<file path="src/rtl/if_stage_pkg.sv">
// Shared CPU definitions used by the fetch stage: pcsource codes, bubble encoding,
// instruction field positions and the IF state type.
package cpu_pkg;

  localparam logic [1:0] PCSRC_SEQ = 2'b00;
  localparam logic [1:0] PCSRC_BR  = 2'b01;
  localparam logic [1:0] PCSRC_J   = 2'b10;
  localparam logic [1:0] PCSRC_ILL = 2'b11;

  localparam logic [31:0] NOP_INST = 32'h0000_0000;

  localparam int OP_MSB   = 31;
  localparam int OP_LSB   = 26;
  localparam int FUNC_MSB = 5;
  localparam int FUNC_LSB = 0;

  typedef enum logic [1:0] {
    RUN   = 2'b00,
    DRAIN = 2'b01,
    HALT  = 2'b10
  } if_state_t;

  function automatic logic [31:0] alignWord(input logic [31:0] addr);
    return {addr[31:2], 2'b00};
  endfunction

endpackage

</file>
<file path="src/rtl/if_stage_if.sv">
// Bundles the fetch stage's control inputs, instruction-memory handshake and IF/ID outputs.
// The fetch stage takes the master view; the surrounding CPU/testbench takes the slave view.
interface if_stage_if;

  logic        stall;
  logic [1:0]  pcsource;
  logic [31:0] bpc;
  logic [31:0] jpc;
  logic        imem_req;
  logic [31:0] imem_addr;
  logic        imem_ready;
  logic [31:0] imem_rdata;
  logic [31:0] id_inst;
  logic [31:0] id_pc4;
  logic        id_valid;
  logic [5:0]  op;
  logic [5:0]  func;
  logic        halted;

  modport master (
    input  stall, pcsource, bpc, jpc, imem_ready, imem_rdata,
    output imem_req, imem_addr, id_inst, id_pc4, id_valid, op, func, halted
  );

  modport slave (
    output stall, pcsource, bpc, jpc, imem_ready, imem_rdata,
    input  imem_req, imem_addr, id_inst, id_pc4, id_valid, op, func, halted
  );

endinterface

</file>
<file path="src/rtl/if_stage_next_pc.sv">
// Combinational next-PC selection: decodes pcsource into redirect/illegal flags and
// picks the PC to load when the current fetch completes.
module if_next_pc
  import cpu_pkg::*;
(
  input  logic        i_stall,
  input  logic [1:0]  i_pcsource,
  input  logic [31:0] i_bpc,
  input  logic [31:0] i_jpc,
  input  logic [31:0] i_pc,
  input  logic [31:0] i_pending,
  input  if_state_t   i_state,
  output logic [31:0] o_pcPlus4,
  output logic [31:0] o_target,
  output logic [31:0] o_nextPc,
  output logic        o_redirect,
  output logic        o_illegal
);

  always_comb begin
    o_pcPlus4  = i_pc + 32'd4;
    o_redirect = !i_stall && (i_pcsource != PCSRC_SEQ);
    o_illegal  = !i_stall && (i_pcsource == PCSRC_ILL);
    case (i_pcsource)
      PCSRC_J: o_target = alignWord(i_jpc);
      default: o_target = alignWord(i_bpc);
    endcase
    // A fresh redirect always wins over a target parked while draining.
    o_nextPc = o_pcPlus4;
    if (o_redirect)
      o_nextPc = o_target;
    else if (i_state == DRAIN)
      o_nextPc = i_pending;
  end

endmodule

</file>
<file path="src/rtl/if_stage.sv">
// Instruction-fetch stage with IF/ID pipeline register.
// Optional macro IF_PERF_CNT_EN adds saturating fetch/bubble counters.
module if_stage #(
  parameter logic [31:0] RESET_PC = 32'h0000_0000,
  parameter logic [31:0] NOP_INST = cpu_pkg::NOP_INST
) (
  input  logic        clk,
  input  logic        resetn,
  if_stage_if.master  bus
`ifdef IF_PERF_CNT_EN
  ,
  output logic [31:0] perf_fetch_cnt,
  output logic [31:0] perf_bubble_cnt
`endif
);
  import cpu_pkg::*;

  if_state_t   r_state, w_stateNext;
  logic [31:0] r_pc, w_pcNext;
  logic [31:0] r_pending, w_pendingNext;
  logic [31:0] r_idInst, r_idPc4;
  logic        r_idValid;
  logic        w_req, w_loadFetch, w_loadBubble;
  logic [31:0] w_pcPlus4, w_target, w_nextPc;
  logic        w_redirect, w_illegal;

  if_next_pc u_nextPc (
    .i_stall    (bus.stall),
    .i_pcsource (bus.pcsource),
    .i_bpc      (bus.bpc),
    .i_jpc      (bus.jpc),
    .i_pc       (r_pc),
    .i_pending  (r_pending),
    .i_state    (r_state),
    .o_pcPlus4  (w_pcPlus4),
    .o_target   (w_target),
    .o_nextPc   (w_nextPc),
    .o_redirect (w_redirect),
    .o_illegal  (w_illegal)
  );

  always_comb begin
    w_stateNext   = r_state;
    w_pcNext      = r_pc;
    w_pendingNext = r_pending;
    w_req         = 1'b0;
    w_loadFetch   = 1'b0;
    w_loadBubble  = 1'b0;
    case (r_state)
      RUN: begin
        w_req = !bus.stall;
        if (!bus.stall) begin
          if (w_illegal) begin
            w_stateNext  = HALT;
            w_loadBubble = 1'b1;
          end else if (w_redirect) begin
            w_loadBubble = 1'b1;
            if (bus.imem_ready) begin
              w_pcNext = w_nextPc;
            end else begin
              // Request is outstanding: keep the address and remember where to go.
              w_pendingNext = w_target;
              w_stateNext   = DRAIN;
            end
          end else if (bus.imem_ready) begin
            w_loadFetch = 1'b1;
            w_pcNext    = w_nextPc;
          end else begin
            w_loadBubble = 1'b1;
          end
        end
      end
      DRAIN: begin
        w_req        = 1'b1;
        w_loadBubble = 1'b1;
        if (w_illegal) begin
          w_stateNext = HALT;
        end else begin
          if (w_redirect)
            w_pendingNext = w_target;
          if (bus.imem_ready) begin
            w_pcNext    = w_nextPc;
            w_stateNext = RUN;
          end
        end
      end
      HALT: begin
        w_loadBubble = 1'b1;
      end
      default: begin
        w_loadBubble = 1'b1;
        w_stateNext  = HALT;
      end
    endcase
  end

  always_ff @(posedge clk) begin
    if (!resetn) begin
      r_state   <= RUN;
      r_pc      <= RESET_PC;
      r_pending <= '0;
      r_idInst  <= NOP_INST;
      r_idPc4   <= '0;
      r_idValid <= 1'b0;
    end else begin
      r_state   <= w_stateNext;
      r_pc      <= w_pcNext;
      r_pending <= w_pendingNext;
      if (w_loadFetch) begin
        r_idInst  <= bus.imem_rdata;
        r_idPc4   <= w_pcPlus4;
        r_idValid <= 1'b1;
      end else if (w_loadBubble) begin
        r_idInst  <= NOP_INST;
        r_idValid <= 1'b0;
      end
    end
  end

  assign bus.imem_req  = w_req;
  assign bus.imem_addr = alignWord(r_pc);
  assign bus.id_inst   = r_idInst;
  assign bus.id_pc4    = r_idPc4;
  assign bus.id_valid  = r_idValid;
  assign bus.op        = r_idInst[OP_MSB:OP_LSB];
  assign bus.func      = r_idInst[FUNC_MSB:FUNC_LSB];
  assign bus.halted    = (r_state == HALT);

`ifdef IF_PERF_CNT_EN
  logic [31:0] r_fetchCnt, r_bubbleCnt;

  always_ff @(posedge clk) begin
    if (!resetn) begin
      r_fetchCnt  <= '0;
      r_bubbleCnt <= '0;
    end else begin
      if (w_loadFetch && (r_fetchCnt != 32'hFFFF_FFFF))
        r_fetchCnt <= r_fetchCnt + 32'd1;
      if (w_loadBubble && (r_bubbleCnt != 32'hFFFF_FFFF))
        r_bubbleCnt <= r_bubbleCnt + 32'd1;
    end
  end

  assign perf_fetch_cnt  = r_fetchCnt;
  assign perf_bubble_cnt = r_bubbleCnt;
`endif

endmodule

</file>
<file path="src/flat_wrapper.sv">
// flat-port wrapper written by rule: the top's interface ports become plain ports
module if_stage_flat import cpu_pkg::*;
#(
  parameter logic [31:0] RESET_PC = 32'h0000_0000,
  parameter logic [31:0] NOP_INST = cpu_pkg::NOP_INST
)
  (clk, resetn, bus_stall, bus_pcsource, bus_bpc, bus_jpc, bus_imem_ready, bus_imem_rdata, bus_imem_req, bus_imem_addr, bus_id_inst, bus_id_pc4, bus_id_valid, bus_op, bus_func, bus_halted);
  if_stage_if bus_i ();
  input  logic clk;
  input  logic resetn;
  input wire logic [$bits(bus_i.stall)-1:0] bus_stall;
  input wire logic [$bits(bus_i.pcsource)-1:0] bus_pcsource;
  input wire logic [$bits(bus_i.bpc)-1:0] bus_bpc;
  input wire logic [$bits(bus_i.jpc)-1:0] bus_jpc;
  input wire logic [$bits(bus_i.imem_ready)-1:0] bus_imem_ready;
  input wire logic [$bits(bus_i.imem_rdata)-1:0] bus_imem_rdata;
  output wire logic [$bits(bus_i.imem_req)-1:0] bus_imem_req;
  output wire logic [$bits(bus_i.imem_addr)-1:0] bus_imem_addr;
  output wire logic [$bits(bus_i.id_inst)-1:0] bus_id_inst;
  output wire logic [$bits(bus_i.id_pc4)-1:0] bus_id_pc4;
  output wire logic [$bits(bus_i.id_valid)-1:0] bus_id_valid;
  output wire logic [$bits(bus_i.op)-1:0] bus_op;
  output wire logic [$bits(bus_i.func)-1:0] bus_func;
  output wire logic [$bits(bus_i.halted)-1:0] bus_halted;
  assign bus_i.stall = bus_stall;
  assign bus_i.pcsource = bus_pcsource;
  assign bus_i.bpc = bus_bpc;
  assign bus_i.jpc = bus_jpc;
  assign bus_i.imem_ready = bus_imem_ready;
  assign bus_i.imem_rdata = bus_imem_rdata;
  assign bus_imem_req = bus_i.imem_req;
  assign bus_imem_addr = bus_i.imem_addr;
  assign bus_id_inst = bus_i.id_inst;
  assign bus_id_pc4 = bus_i.id_pc4;
  assign bus_id_valid = bus_i.id_valid;
  assign bus_op = bus_i.op;
  assign bus_func = bus_i.func;
  assign bus_halted = bus_i.halted;
  if_stage #(.RESET_PC(RESET_PC), .NOP_INST(NOP_INST)) u_core (.clk(clk), .resetn(resetn), .bus(bus_i));
endmodule
</file>
<file path="config.mk">
export PLATFORM = ihp-sg13g2
export DESIGN_NAME = if_stage_flat
export DESIGN_NICKNAME = d
export VERILOG_FILES = /design/src/rtl/if_stage_pkg.sv /design/src/rtl/if_stage_if.sv /design/src/rtl/if_stage_next_pc.sv /design/src/rtl/if_stage.sv /design/src/flat_wrapper.sv
export SDC_FILE = /design/constraint.sdc
export NUM_CORES = 1
export LEC_CHECK = 0
export ABC_AREA = 1
export BUFFER_PORTS_ARGS = -buffer_cell sg13g2_buf_1
export CORE_UTILIZATION = 35
export CTS_BUF_LIST = sg13g2_buf_4
export DETAILED_ROUTE_END_ITERATION = 12
export PLACE_DENSITY = 0.64
export SLEW_MARGIN = 20
export SYNTH_ARGS = -nofsm -noshare
export SYNTH_HDL_FRONTEND = slang
export SYNTH_SLANG_ARGS = --single-unit
</file>
<file path="constraint.sdc">
create_clock -name clk -period 2.4 [get_ports clk]
set_clock_uncertainty 0.05 [all_clocks]
set_input_delay 0.48 -clock clk [delete_from_list [all_inputs] [get_ports clk]]
set_output_delay 0.48 -clock clk [all_outputs]
set_load 0.005 [all_outputs]
</file>
# Word level (Yosys, flattened, before mapping)

Cells that the tools add are included.

Register bits after elaboration: 131
Bits in latches: 0
RAM bits: 0
ROM bits: 0
Input port bits: 102
Output and inout port bits: 111
Logic and storage cells: 67
Memories kept: 0

Add/sub/neg operators: 1
$mul: 0
Divide/modulo/power cells: 0
Magnitude comparators: 0
Eq/ne operators: 13
Shift-type cells: 0
Muxes and demuxes: 36
Bitwise gates (word level): 1
Reduce and logical (&&, ||, !) cells: 10

Operators by type and width:

| cell                    | number |
|---|---|
| $mux W32                | 14 |
| $pmux W32 S2            | 2 |
| $add A32 B3 Y32 const B | 1 |
| $mux W1                 | 12 |
| $mux W2                 | 6 |
| $ne A2 B2 Y1 const B    | 6 |
| $ne A3 B3 Y1 const B    | 3 |
| $reduce_and A7 Y1       | 1 |
| $eq A2 B2 Y1 const B    | 3 |
| $pmux W2 S3             | 1 |
| $reduce_bool A2 Y1      | 3 |
| $reduce_and A5 Y1       | 1 |
| $eq A2 B1 Y1 const B    | 1 |
| $logic_and A1 B1 Y1     | 2 |
| $logic_not A2 Y1        | 1 |
| $pmux W1 S2             | 1 |
| $reduce_and A2 Y1       | 1 |
| $logic_not A1 Y1        | 1 |
| $not A1 Y1              | 1 |

# Depth between registers and ports, before layout

Gate-level depths: netlist of the first run.

Depth after elaboration: 8
Mapped depth: 13
Gate-level depth less buffers: 11

# Modules after synthesis

Synthesis of the first run repeated with hierarchy kept, for this count alone.

Cell total of the unflattened synthesis: 1026
Area total of the unflattened synthesis: 14123.6 sq um

Modules (own cells, without submodules):

| module     | instances | cells an instance | area each (sq um) | sequential area each (sq um) |
|---|---|---|---|---|
| if_stage   | 1         | 739               | 11454.9           | 6417.5 |
| if_next_pc | 1         | 287               | 2668.6            | 0.0 |

# Worst setup path after synthesis of the first run

OpenSTA, ideal clock, no wires.

Kind: register to register
From: register u_core.r_pc[2]
To: register u_core.r_pc[31]
Library setup time: 0.125 ns
Arrival: 1.519 ns
Data required time: 2.225 ns
Path slack: 0.706 ns
Cell stages (with the launch flop): 14
Path buffers: 2
Period minus slack after synthesis: 1.694 ns
Cell sequence: dfrbpq_1 > nand3_1 > nor3_2 > nand4_1 > buf_2 > nor3_2 > nand4_1 > buf_4 > nor3_2 > nand3_1 > nand2_1 > nand2_2 > nand2_1 > a21oi_1

Cells in the longest elaborated chain, start to end: 7

RTL lines:

| element                  | line                                           | RTL |
|---|---|---|
| start: declaration       | if_stage.sv:19                                 | `logic [31:0] r_pc, w_pcNext;` |
| start signal: assignment | if_stage.sv:107                                | `r_pc <= w_pcNext;` |
| $add A32 B3 Y32 (*)      | if_stage_next_pc.sv:21                         | `o_pcPlus4 = i_pc + 32'd4;` |
| $mux W32 (*)             | if_stage_next_pc.sv:32                         | `else if (i_state == DRAIN)` |
| $mux W32 (*)             | if_stage_next_pc.sv:30                         | `if (o_redirect)` |
| $mux W32 (*)             | if_stage.sv:58, if_stage.sv:65, if_stage.sv:81 |  |
| $mux W32 (*)             | if_stage.sv:76                                 | `if (w_illegal) begin` |
| $mux W32                 | if_stage.sv:52                                 | `if (!bus.stall) begin` |
| $pmux W32 S2 (*)         | if_stage.sv:49                                 | `case (r_state)` |

Mark *: on every way between the ends. The rest lies on a longest branch, timed or not. The select of a mux whose other input is x is not followed.
A chain may end at the register's enable or synchronous reset.

# Worst setup path in the final report of the first run

From: register u_core.r_pc[2]
To: register u_core.r_pc[29]

Same word-level chain as after synthesis.

==> results of run 1 <==
==> registers in the layout (all words and copies together), names as in the netlist <==
signal / flops
u_core.r_pending: 30
u_core.bus.id_inst: 32
u_core.bus.id_pc4: 30
u_core.bus.id_valid: 1
u_core.r_state: 2
u_core.r_pc: 30
==> layer usage <==
layer	part of all wire (%)	wire, um	up-vias
Metal4	1.1	298	0
Metal3	51	13700	44
Metal2	48	13100	2630
Metal1	-	-	3200
Metal5	0	0	-
==> power by group through the flow <==
stage	Combinational, mW	Clock [mW]	Sequential, mW
after floorplan	0.242	0	3.02
after global routing	0.466	1.46	3.00
final	0.409	1.31	2.99
after global placement	0.404	0	3.02
after CTS	0.412	1.35	2.99
after detailed placement	0.409	0	3.02
==> worst max-delay path, cell delays in order (launching register included) <==
cell	delay [ns]
dfrbpq_1	0.25
nand3_1	0.20
nor3_2	0.18
nand4_1	0.27
nor3_2	0.25
nand4_1	0.17
buf_4	0.12
nor3_2	0.17
inv_2	0.09
o21ai_1	0.13
nand3_1	0.10
a21oi_1	0.08
==> logic make-up (layout without fill, tap and decap cells) <==
kind of cell,Yosys count,after routing,share of synthesized area (%)
flip-flops,125,125,53.2
AND/OR/NAND/NOR,145,145,10.1
XOR/XNOR,15,15,1.89
AO/OA/AOI/OAI,243,243,21.4
buffers and inverters,160,426,8.79
multiplexers,28,28,4.42
other,2,129,0.126
==> worst paths after layout <==
check	slack (ns)	to	startpoint
worst max-delay path	0.23	u_core.r_pc[29]	u_core.r_pc[2]
worst min-delay path	0.21	u_core.r_state[0]	bus_imem_ready
worst max register to register	0.23	u_core.r_pc[29]	u_core.r_pc[2]
worst min register to register	0.24	u_core.r_pending[21]	u_core.r_pending[21]
==> Yosys cell counts, drive strengths merged <==
cell	n	share of area, %
dfrbpq	125	53
xor2	1	0.13
and3	2	0.22
buf	71	4.6
nor2	35	2.2
a21oi	98	7.7
nand3b	1	0.11
nand2	71	4.5
nor3	9	0.90
nand2b	8	0.63
tielo	1	0.063
o21ai	83	6.5
tiehi	1	0.063
xnor2	14	1.8
nand4	3	0.28
a22oi	22	2.1
mux2	28	4.4
and2	4	0.32
a221oi	40	5.0
nor2b	1	0.079
nor4	1	0.095
nand3	10	0.79
inv	89	4.2
==> what timing repair did <==
item / 4_1_cts / 5_1_grt
setup buffers: 0 / 1
resized for setup: 0 / 0
endpoints found under the setup margin: 0 / 14
==> layout make-up <==
cell class | count | area, um^2
clock buffer | 49 | 711
clock inverter | 3 | 16.3
fill | 2019 | 17400
inverter | 89 | 486
multi-input combinational | 431 | 4350
sequential | 125 | 6120
tie | 129 | 936
timing repair buffer | 285 | 2110
==> summary.txt, run 1 <==
minimum clock period: 2.17 ns
Slew Viols, Final: 0
failing checks: max-fanout violations
die area: 46,800 um^2
max-fanout violation count: 1
standard-cell rows: 47
CTS Hold Bufs: 0
Worst Hold Slack: 0.208 ns
Mapped Area: 11,500 um^2
clk root buf: buf_4
non-filler cells in the finished layout: 1,111
Sink Count: 125
worst min path class: primary input to register
register area share after synthesis: 53.2%
grt Metal2 use: 17.1%
Syn Area/Cell: 16.0 um^2
R2R cell count: 11
vias per std cell: 5.29
initial core utilization: 35.8%
Tap Cells: 0
WL/cell: 24.4 um
WP data arrival: 2.38 ns
Die H: 216 um
placer congestion estimate: 0.586
Hold Fails Final Rpt: 0
total power: 4.72 mW
Clock Tree Buf Depth: 3
switching pwr: 0.865 mW
# DRC: 0
GRT Overall Usage: 7.71%
H-tree depth: 5
sequential power share: 63.5%
number of distinct library cells after synthesis: 28
Net Sw Frac: 18.3%
CTS tree: built
final wirelength: 27.1 mm
clock power share: 27.9%
dpl cells: 1,058
Worst-Skew Late Latency: 0.39 ns
pin count of the biggest net entering global routing: 17
max frequency: 0.461 GHz
most common cell after layout, fill and taps aside: buf_1
critical path data required time: 2.61 ns
most used routing layer: Metal2
number of global-route vias before repair: 6,273
Vias: 5,874
synth-to-layout area growth: 28.2%
Design Area, Final: 14,700 um^2
core area: 32,100 um^2
IO Count: 213
Die Wd: 216 um
Pre-antenna DRT Iters: 7
antenna-violating nets left: 0
Worst-Margin Slew: 0.447 ns
flops & latches, synth: 125
Setup CP Type: register to register
grt ovf: 0
Post-layout nets: 1,212
clk slew on worst S/H paths: 0.04 ns
most frequent cells in the layout: 277 x buf_1, 125 x dfrbpq_1, 125 x tiehi
Max Cap Violations: 0
iteration-0 DRC count of the detailed router: 269
setup tns final: 0 ns
Util after Layout: 45.9%
first-pass GRT wire length: 41.9 mm
Worst Slack Setup Final: 0.230 ns
share of cells above drive strength 1: 5.58%
final setup fails: 0
yosys warns: 1
power density cells: 320 nW/um^2
combinational share of power: 8.7%
diode count: 0
Hold Path Cell Cnt: 2
period utilization: 90.4%
CP endpoint kind: register
DP Worst Slack: 0.104 ns
startpoint types: register
Metal3 usage: 14.0%
area post-placement: 14,000 um^2
initial antenna violation count: 0
IR drop worst, VDD: 3730 uV
cell count after synthesis: 718
slew margin rel.: 82.2%
number of buffers added on ports: 204
status: complete, but fails checks
GR Layer Usage Metal4: 0%
P_leak: 1130 nW
Detailed Place HPWL: 21.8 mm
internal power: 3.85 mW
crit-path max FO: 6
CTS Buf Count: 49
Note: power is estimated with default switching activity, not from simulation.
==> run 2, diff against run 1 <==
Settings changed: CORE_ASPECT_RATIO from default to 2.
==> run 2 against run 1 <==
Effect of this change:
- the run still ends with max-fanout violations unresolved
- core utilization fell by 0.21 points
- worst setup slack improved by 0.054 ns
- sequential power barely moved
- largest cell class unchanged
==> summary.txt, run 2 (same netlist as run 1, synthesis figures left out) <==
status: complete, but fails checks
failing checks: max-fanout violations
GRT Overall Usage: 7.32% (-0.39 points)
iteration-0 DRC count of the detailed router: 244 (-9.3%)
standard-cell rows: 67 (+43%)
Crit path max-delay family: simple AND/OR/NAND/NOR gates
diode count: 0 (unchanged)
combinational share of power: 8.6% (about the same)
crit-path max cell delay: 0.25 ns (-0.02 ns)
Crit path buffers/inverters: 0 (-2)
DP Worst Slack: 0.292 ns (+0.189 ns)
power density cells: 319 nW/um^2 (-0.18%)
final wirelength: 25.6 mm (-5.5%)
initial antenna violation count: 0 (unchanged)
Design Area, Final: 14,800 um^2 (+0.11%)
startpoint types: register
CP endpoint kind: register
core area: 32,300 um^2 (+0.58%)
Vias: 5,745 (-2.2%)
crit-path max FO: 5 (-1)
number of buffers added on ports: 204 (unchanged)
Net Sw Frac: 18.3% (-0.087 points)
Die Wd: 163 um (-25%)
vias per std cell: 5.16 (-2.5%)
IO Count: 213 (unchanged)
switching pwr: 0.861 mW (-0.54%)
Die H: 291 um (+35%)
Slew Viols, Final: 0 (unchanged)
final setup fails: 0 (unchanged)
first-pass GRT wire length: 39.8 mm (-5.0%)
antenna-violating nets left: 0 (unchanged)
Setup CP Type: register to register
placer congestion estimate: 0.531 (-9.4%)
WP data arrival: 2.33 ns (-0.05 ns)
share of cells above drive strength 1: 5.57% (-0.015 points)
critical path data required time: 2.61 ns (about the same)
Max Cap Violations: 0 (unchanged)
slew margin rel.: 85.4% (+3.3 points)
FF-to-FF setup slack: 0.28 ns (+0.05 ns)
worst min path class: primary input to register
Post-layout nets: 1,215 (+0.25%)
CTS Buf Count: 49 (unchanged)
grt ovf: 0 (unchanged)
Detailed Place HPWL: 21.1 mm (-3.1%)
capture point of the worst reg-to-reg path: u_core.r_pc[28]
initial core utilization: 35.6% (-0.21 points)
max reg flops: 32 (unchanged)
Hold Path Sink: u_core.r_state[0]
pin count of the biggest net entering global routing: 17 (unchanged)
Util after Layout: 45.6% (-0.21 points)
Hold Fails Final Rpt: 0 (unchanged)
Hold Path Cell Cnt: 2 (unchanged)
Clock Tree Buf Depth: 3 (unchanged)
Metal4 WL: 117 um (-61%)
Worst-Skew Late Latency: 0.39 ns (about the same)
CTS tree: built
period utilization: 88.2% (-2.2 points)
clk slew on worst S/H paths: 0.04 ns (about the same)
Pre-antenna DRT Iters: 4 (-3)
internal power: 3.85 mW (about the same)
Sink Count: 125 (unchanged)
P_leak: 1140 nW (+1.1%)
DRT Metal2 WL: 13.1 mm (-0.41%)
slowest CP cell: nand4_1
R2R cell count: 10 (-1)
total power: 4.71 mW (about the same)
RSZ-0062 raised after global routing: no
setup tns final: 0 ns (unchanged)
sequential power share: 63.5% (about the same)
number of global-route vias before repair: 6,239 (-0.54%)
WL/cell: 23.0 um (-5.7%)
die area: 47,600 um^2 (+1.6%)
# DRC: 0 (unchanged)
crit-path most repeated cell: nor3_2
most common cell after layout, fill and taps aside: buf_1
routed wl Metal3: 12.4 mm (-9.2%)
dpl cells: 1,062 (+0.38%)
hold_sp: bus_imem_ready
PostCTS Resize Cnt: 0 (unchanged)
Tap Cells: 0 (unchanged)
crit-path cells: nand3_1, nor3_2, nand4_1, nor3_2, nand4_1, nor3_2, nand2_1, xnor2_1, nand2_1, a21oi_1
synth-to-layout area growth: 28.3%
IR drop worst, VDD: 4700 uV (+26%)
clock power share: 27.9% (about the same)
CTS Hold Bufs: 0 (unchanged)
Worst-Margin Slew: 0.365 ns (-0.0822 ns)
Worst Slack Setup Final: 0.283 ns (+0.0536 ns)
R2R Path Start: u_core.r_pc[4]
H-tree depth: 5 (unchanged)
clk root buf: buf_4
max-fanout violation count: 1 (unchanged)
non-filler cells in the finished layout: 1,114 (+0.27%)
area post-placement: 14,000 um^2 (+0.22%)
max frequency: 0.472 GHz (+2.5%)
post-CTS setup buffer count: 0 (unchanged)
most frequent cells in the layout: 280 x buf_1, 125 x dfrbpq_1, 125 x tiehi
Worst Hold Slack: 0.215 ns (+0.00673 ns)
minimum clock period: 2.12 ns (-0.0536 ns)
## run 2: worst max path at each step
stage | to | start | slack [ns] | depth (start not counted)
2_1_floorplan | u_core.r_pc[31] | u_core.r_pc[2] | 0.71 | 13
3_3_place_gp | u_core.r_pc[28] | u_core.r_pc[3] | 0.33 | 10
3_5_place_dp | u_core.r_pc[28] | u_core.r_pc[3] | 0.29 | 10
4_1_cts | u_core.r_pc[28] | u_core.r_pc[3] | 0.28 | 10
5_1_grt | u_core.r_pc[28] | u_core.r_pc[3] | 0.10 | 10
6_report | u_core.r_pc[28] | u_core.r_pc[4] | 0.28 | 10
## run 2: power groups by stage
| stage | clock network [mW] | registers (mW) | logic, mW |
|---|---|---|---|
| 5_1_grt | 1.45 | 3.00 | 0.466 |
| 3_5_place_dp | 0 | 3.02 | 0.406 |
| 3_3_place_gp | 0 | 3.02 | 0.404 |
| 4_1_cts | 1.34 | 2.99 | 0.408 |
| 6_report | 1.32 | 2.99 | 0.404 |
| 2_1_floorplan | 0 | 3.02 | 0.242 |
## run 2: cell type report
cell class | count | area [um^2]
tie | 129 | 936
multi-input combinational | 431 | 4350
inverter | 89 | 486
timing repair buffer | 288 | 2130
sequential | 125 | 6120
fill | 2030 | 17600
clock buffer | 49 | 711
clock inverter | 3 | 16.3
## run 2: layer usage
metal | track usage (%) | vias up | share of wire, %
Metal4 | 0 | 0 | 0.46
Metal3 | 12.2 | 33 | 49
Metal5 | 0 | - | 0
Metal1 | - | 3203 | -
Metal2 | 17.6 | 2509 | 51
==> run 3, diff against run 2 <==
Settings changed: RECOVER_POWER from default to 100.
==> run 3 against run 2 <==
Effect of this change:
- the flow still finishes with violations (max-fanout violations)
- critical path type unchanged
- highest routed layer unchanged
- core utilization hardly changed
- sequential cell count stayed put
- total power hardly changed
- critical path depth stayed put
- first-iteration DRC count is 0.82% higher
- die area stayed put
- sequential power hardly changed
- register-to-register slack better by 0.03 ns
==> summary.txt, run 3 (same netlist as run 1, synthesis figures left out) <==
Worst path depth: 10 (unchanged)
vias per std cell: 5.16 (unchanged)
Crit path max-delay family: simple AND/OR/NAND/NOR gates
area post-placement: 14,000 um^2 (unchanged)
synth-to-layout area growth: 28.2% (about the same)
crit-path max cell delay: 0.25 ns (about the same)
status: complete, but fails checks
RSZ-0062 raised after global routing: no
multi-input combinational cell area: 4350 um^2 (about the same)
Setup CP Type: register to register
Hold Path Cell Cnt: 2 (unchanged)
slew margin rel.: 85.5% (+0.093 points)
diode count: 0 (unchanged)
Die Wd: 163 um (unchanged)
register area: 6120 um^2 (unchanged)
Slew Viols, Final: 0 (unchanged)
crit-path cells: nand3_1, nor3_2, nand4_1, nor3_2, nand4_1, nor3_2, nand2_1, xnor2_1, nand2_1, a21oi_1
CTS Hold Bufs: 0 (unchanged)
standard-cell rows: 67 (unchanged)
final wirelength: 25.7 mm (about the same)
crit-path most repeated cell: nor3_2
number of global-route vias before repair: 6,239 (unchanged)
CTS Buf Count: 49 (unchanged)
clk root buf: buf_4
core area: 32,300 um^2 (unchanged)
IR drop worst, VDD: 4700 uV (about the same)
post-CTS setup buffer count: 0 (unchanged)
number of buffers added on ports: 204 (unchanged)
failing checks: max-fanout violations
grt ovf: 0 (unchanged)
WL/cell: 23.0 um (about the same)
Clock Tree Buf Depth: 3 (unchanged)
final setup fails: 0 (unchanged)
most common cell after layout, fill and taps aside: buf_1
startpoint types: register
CP endpoint kind: register
Tap Cells: 0 (unchanged)
max reg flops: 32 (unchanged)
first-pass GRT wire length: 39.8 mm (unchanged)
critical path data required time: 2.61 ns (about the same)
max-fanout violation count: 1 (unchanged)
max frequency: 0.479 GHz (+1.3%)
share of cells above drive strength 1: 5.21% (-0.36 points)
antenna-violating nets left: 0 (unchanged)
Detailed Place HPWL: 21.1 mm (unchanged)
Max Cap Violations: 0 (unchanged)
Hold Fails Final Rpt: 0 (unchanged)
Post-layout nets: 1,215 (unchanged)
pin count of the biggest net entering global routing: 17 (unchanged)
# DRC: 0 (unchanged)
placer congestion estimate: 0.531 (unchanged)
Fillers: 2,033 (+0.15%)
WP data arrival: 2.30 ns (-0.03 ns)
Vias: 5,745 (unchanged)
R2R cell count: 10 (unchanged)
iteration-0 DRC count of the detailed router: 246 (+0.82%)
period utilization: 87.1% (-1.1 points)
slowest CP cell: nand4_1
crit-path max FO: 5 (unchanged)
Worst-Margin Slew: 0.363 ns (-0.00234 ns)
power density cells: 320 nW/um^2 (about the same)
most frequent cells in the layout: 282 x buf_1, 125 x dfrbpq_1, 125 x tiehi
Worst-Skew Late Latency: 0.39 ns (about the same)
clk slew on worst S/H paths: 0.04 ns (about the same)
Crit path buffers/inverters: 0 (unchanged)
P_leak: 1140 nW (about the same)
IO Count: 213 (unchanged)
minimum clock period: 2.09 ns (-0.0271 ns)
GRT Overall Usage: 7.32% (unchanged)
initial core utilization: 35.6% (unchanged)
setup tns final: 0 ns (unchanged)
Pre-antenna DRT Iters: 4 (unchanged)
Die H: 291 um (unchanged)
initial antenna violation count: 0 (unchanged)
Sink Count: 125 (unchanged)
Design Area, Final: 14,700 um^2 (about the same)
H-tree depth: 5 (unchanged)
worst min path class: primary input to register
PostCTS Resize Cnt: 0 (unchanged)
die area: 47,600 um^2 (unchanged)
CTS tree: built
## run 3: cell types whose count changed in the layout (fill, tap and decap cells not counted)
| cell | before | now |
|---|---|---|
| buf_1 | 280 | 282 |
| buf_2 | 5 | 4 |
| buf_4 | 51 | 50 |
| inv_1 | 91 | 92 |
| inv_2 | 1 | 0 |
| nand2_1 | 70 | 71 |
| nand2_2 | 1 | 0 |
## run 3: worst register-to-register path: cells and delay by family (launching register included)
family	cells	stage delay [ns]
flip-flops	1	0.22
AND/OR/NAND/NOR	8	1.44
AO/OA/AOI/OAI	1	0.07
XOR/XNOR	1	0.18
## run 3: layer usage
| layer | track usage, % | vias to the layer above | wire length (um) |
|---|---|---|---|
| Metal2 | 17.6 | 2511 | 13000 |
| Metal1 | - | 3203 | - |
| Metal3 | 12.2 | 31 | 12500 |
| Metal5 | 0 | - | 0 |
| Metal4 | 0 | 0 | 157 |
## run 3: final timing paths
kind                             from                  end  slack, ns
hold reg to reg   u_core.r_pending[9]  u_core.r_pending[9]       0.24
hold / removal         bus_imem_ready    u_core.r_state[0]       0.21
setup reg to reg       u_core.r_pc[4]      u_core.r_pc[28]       0.31
setup / recovery       u_core.r_pc[4]      u_core.r_pc[28]       0.31
## run 3: final cells by class
class / count / area share [%]
Clock inverter: 3 / 0.111
Inverter: 89 / 3.29
Clock buffer: 49 / 4.82
Tie cell: 129 / 6.35
Timing Repair Buffer: 288 / 14.4
Sequential cell: 125 / 41.5
Multi-Input combinational cell: 431 / 29.5
## run 3: report_power, final
group | internal (mW) | switching, mW
Combinational | 0.155 | 0.248
Clock | 0.746 | 0.569
Sequential | 2.95 | 0.0444
## run 3: per-stage QoR
stage	hold WS, ns	util (%)	worst slack, ns	power [mW]	instances
3_3_place_gp	0.225	43.4	0.330	3.42	1062
5_1_grt	0.165	45.6	0.107	4.92	1114
3_5_place_dp	0.229	43.4	0.292	3.43	1062
2_1_floorplan	0.216	-	0.706	3.26	845
6_report	0.214	45.6	0.310	4.71	1114
4_1_cts	0.189	45.6	0.277	4.74	1114
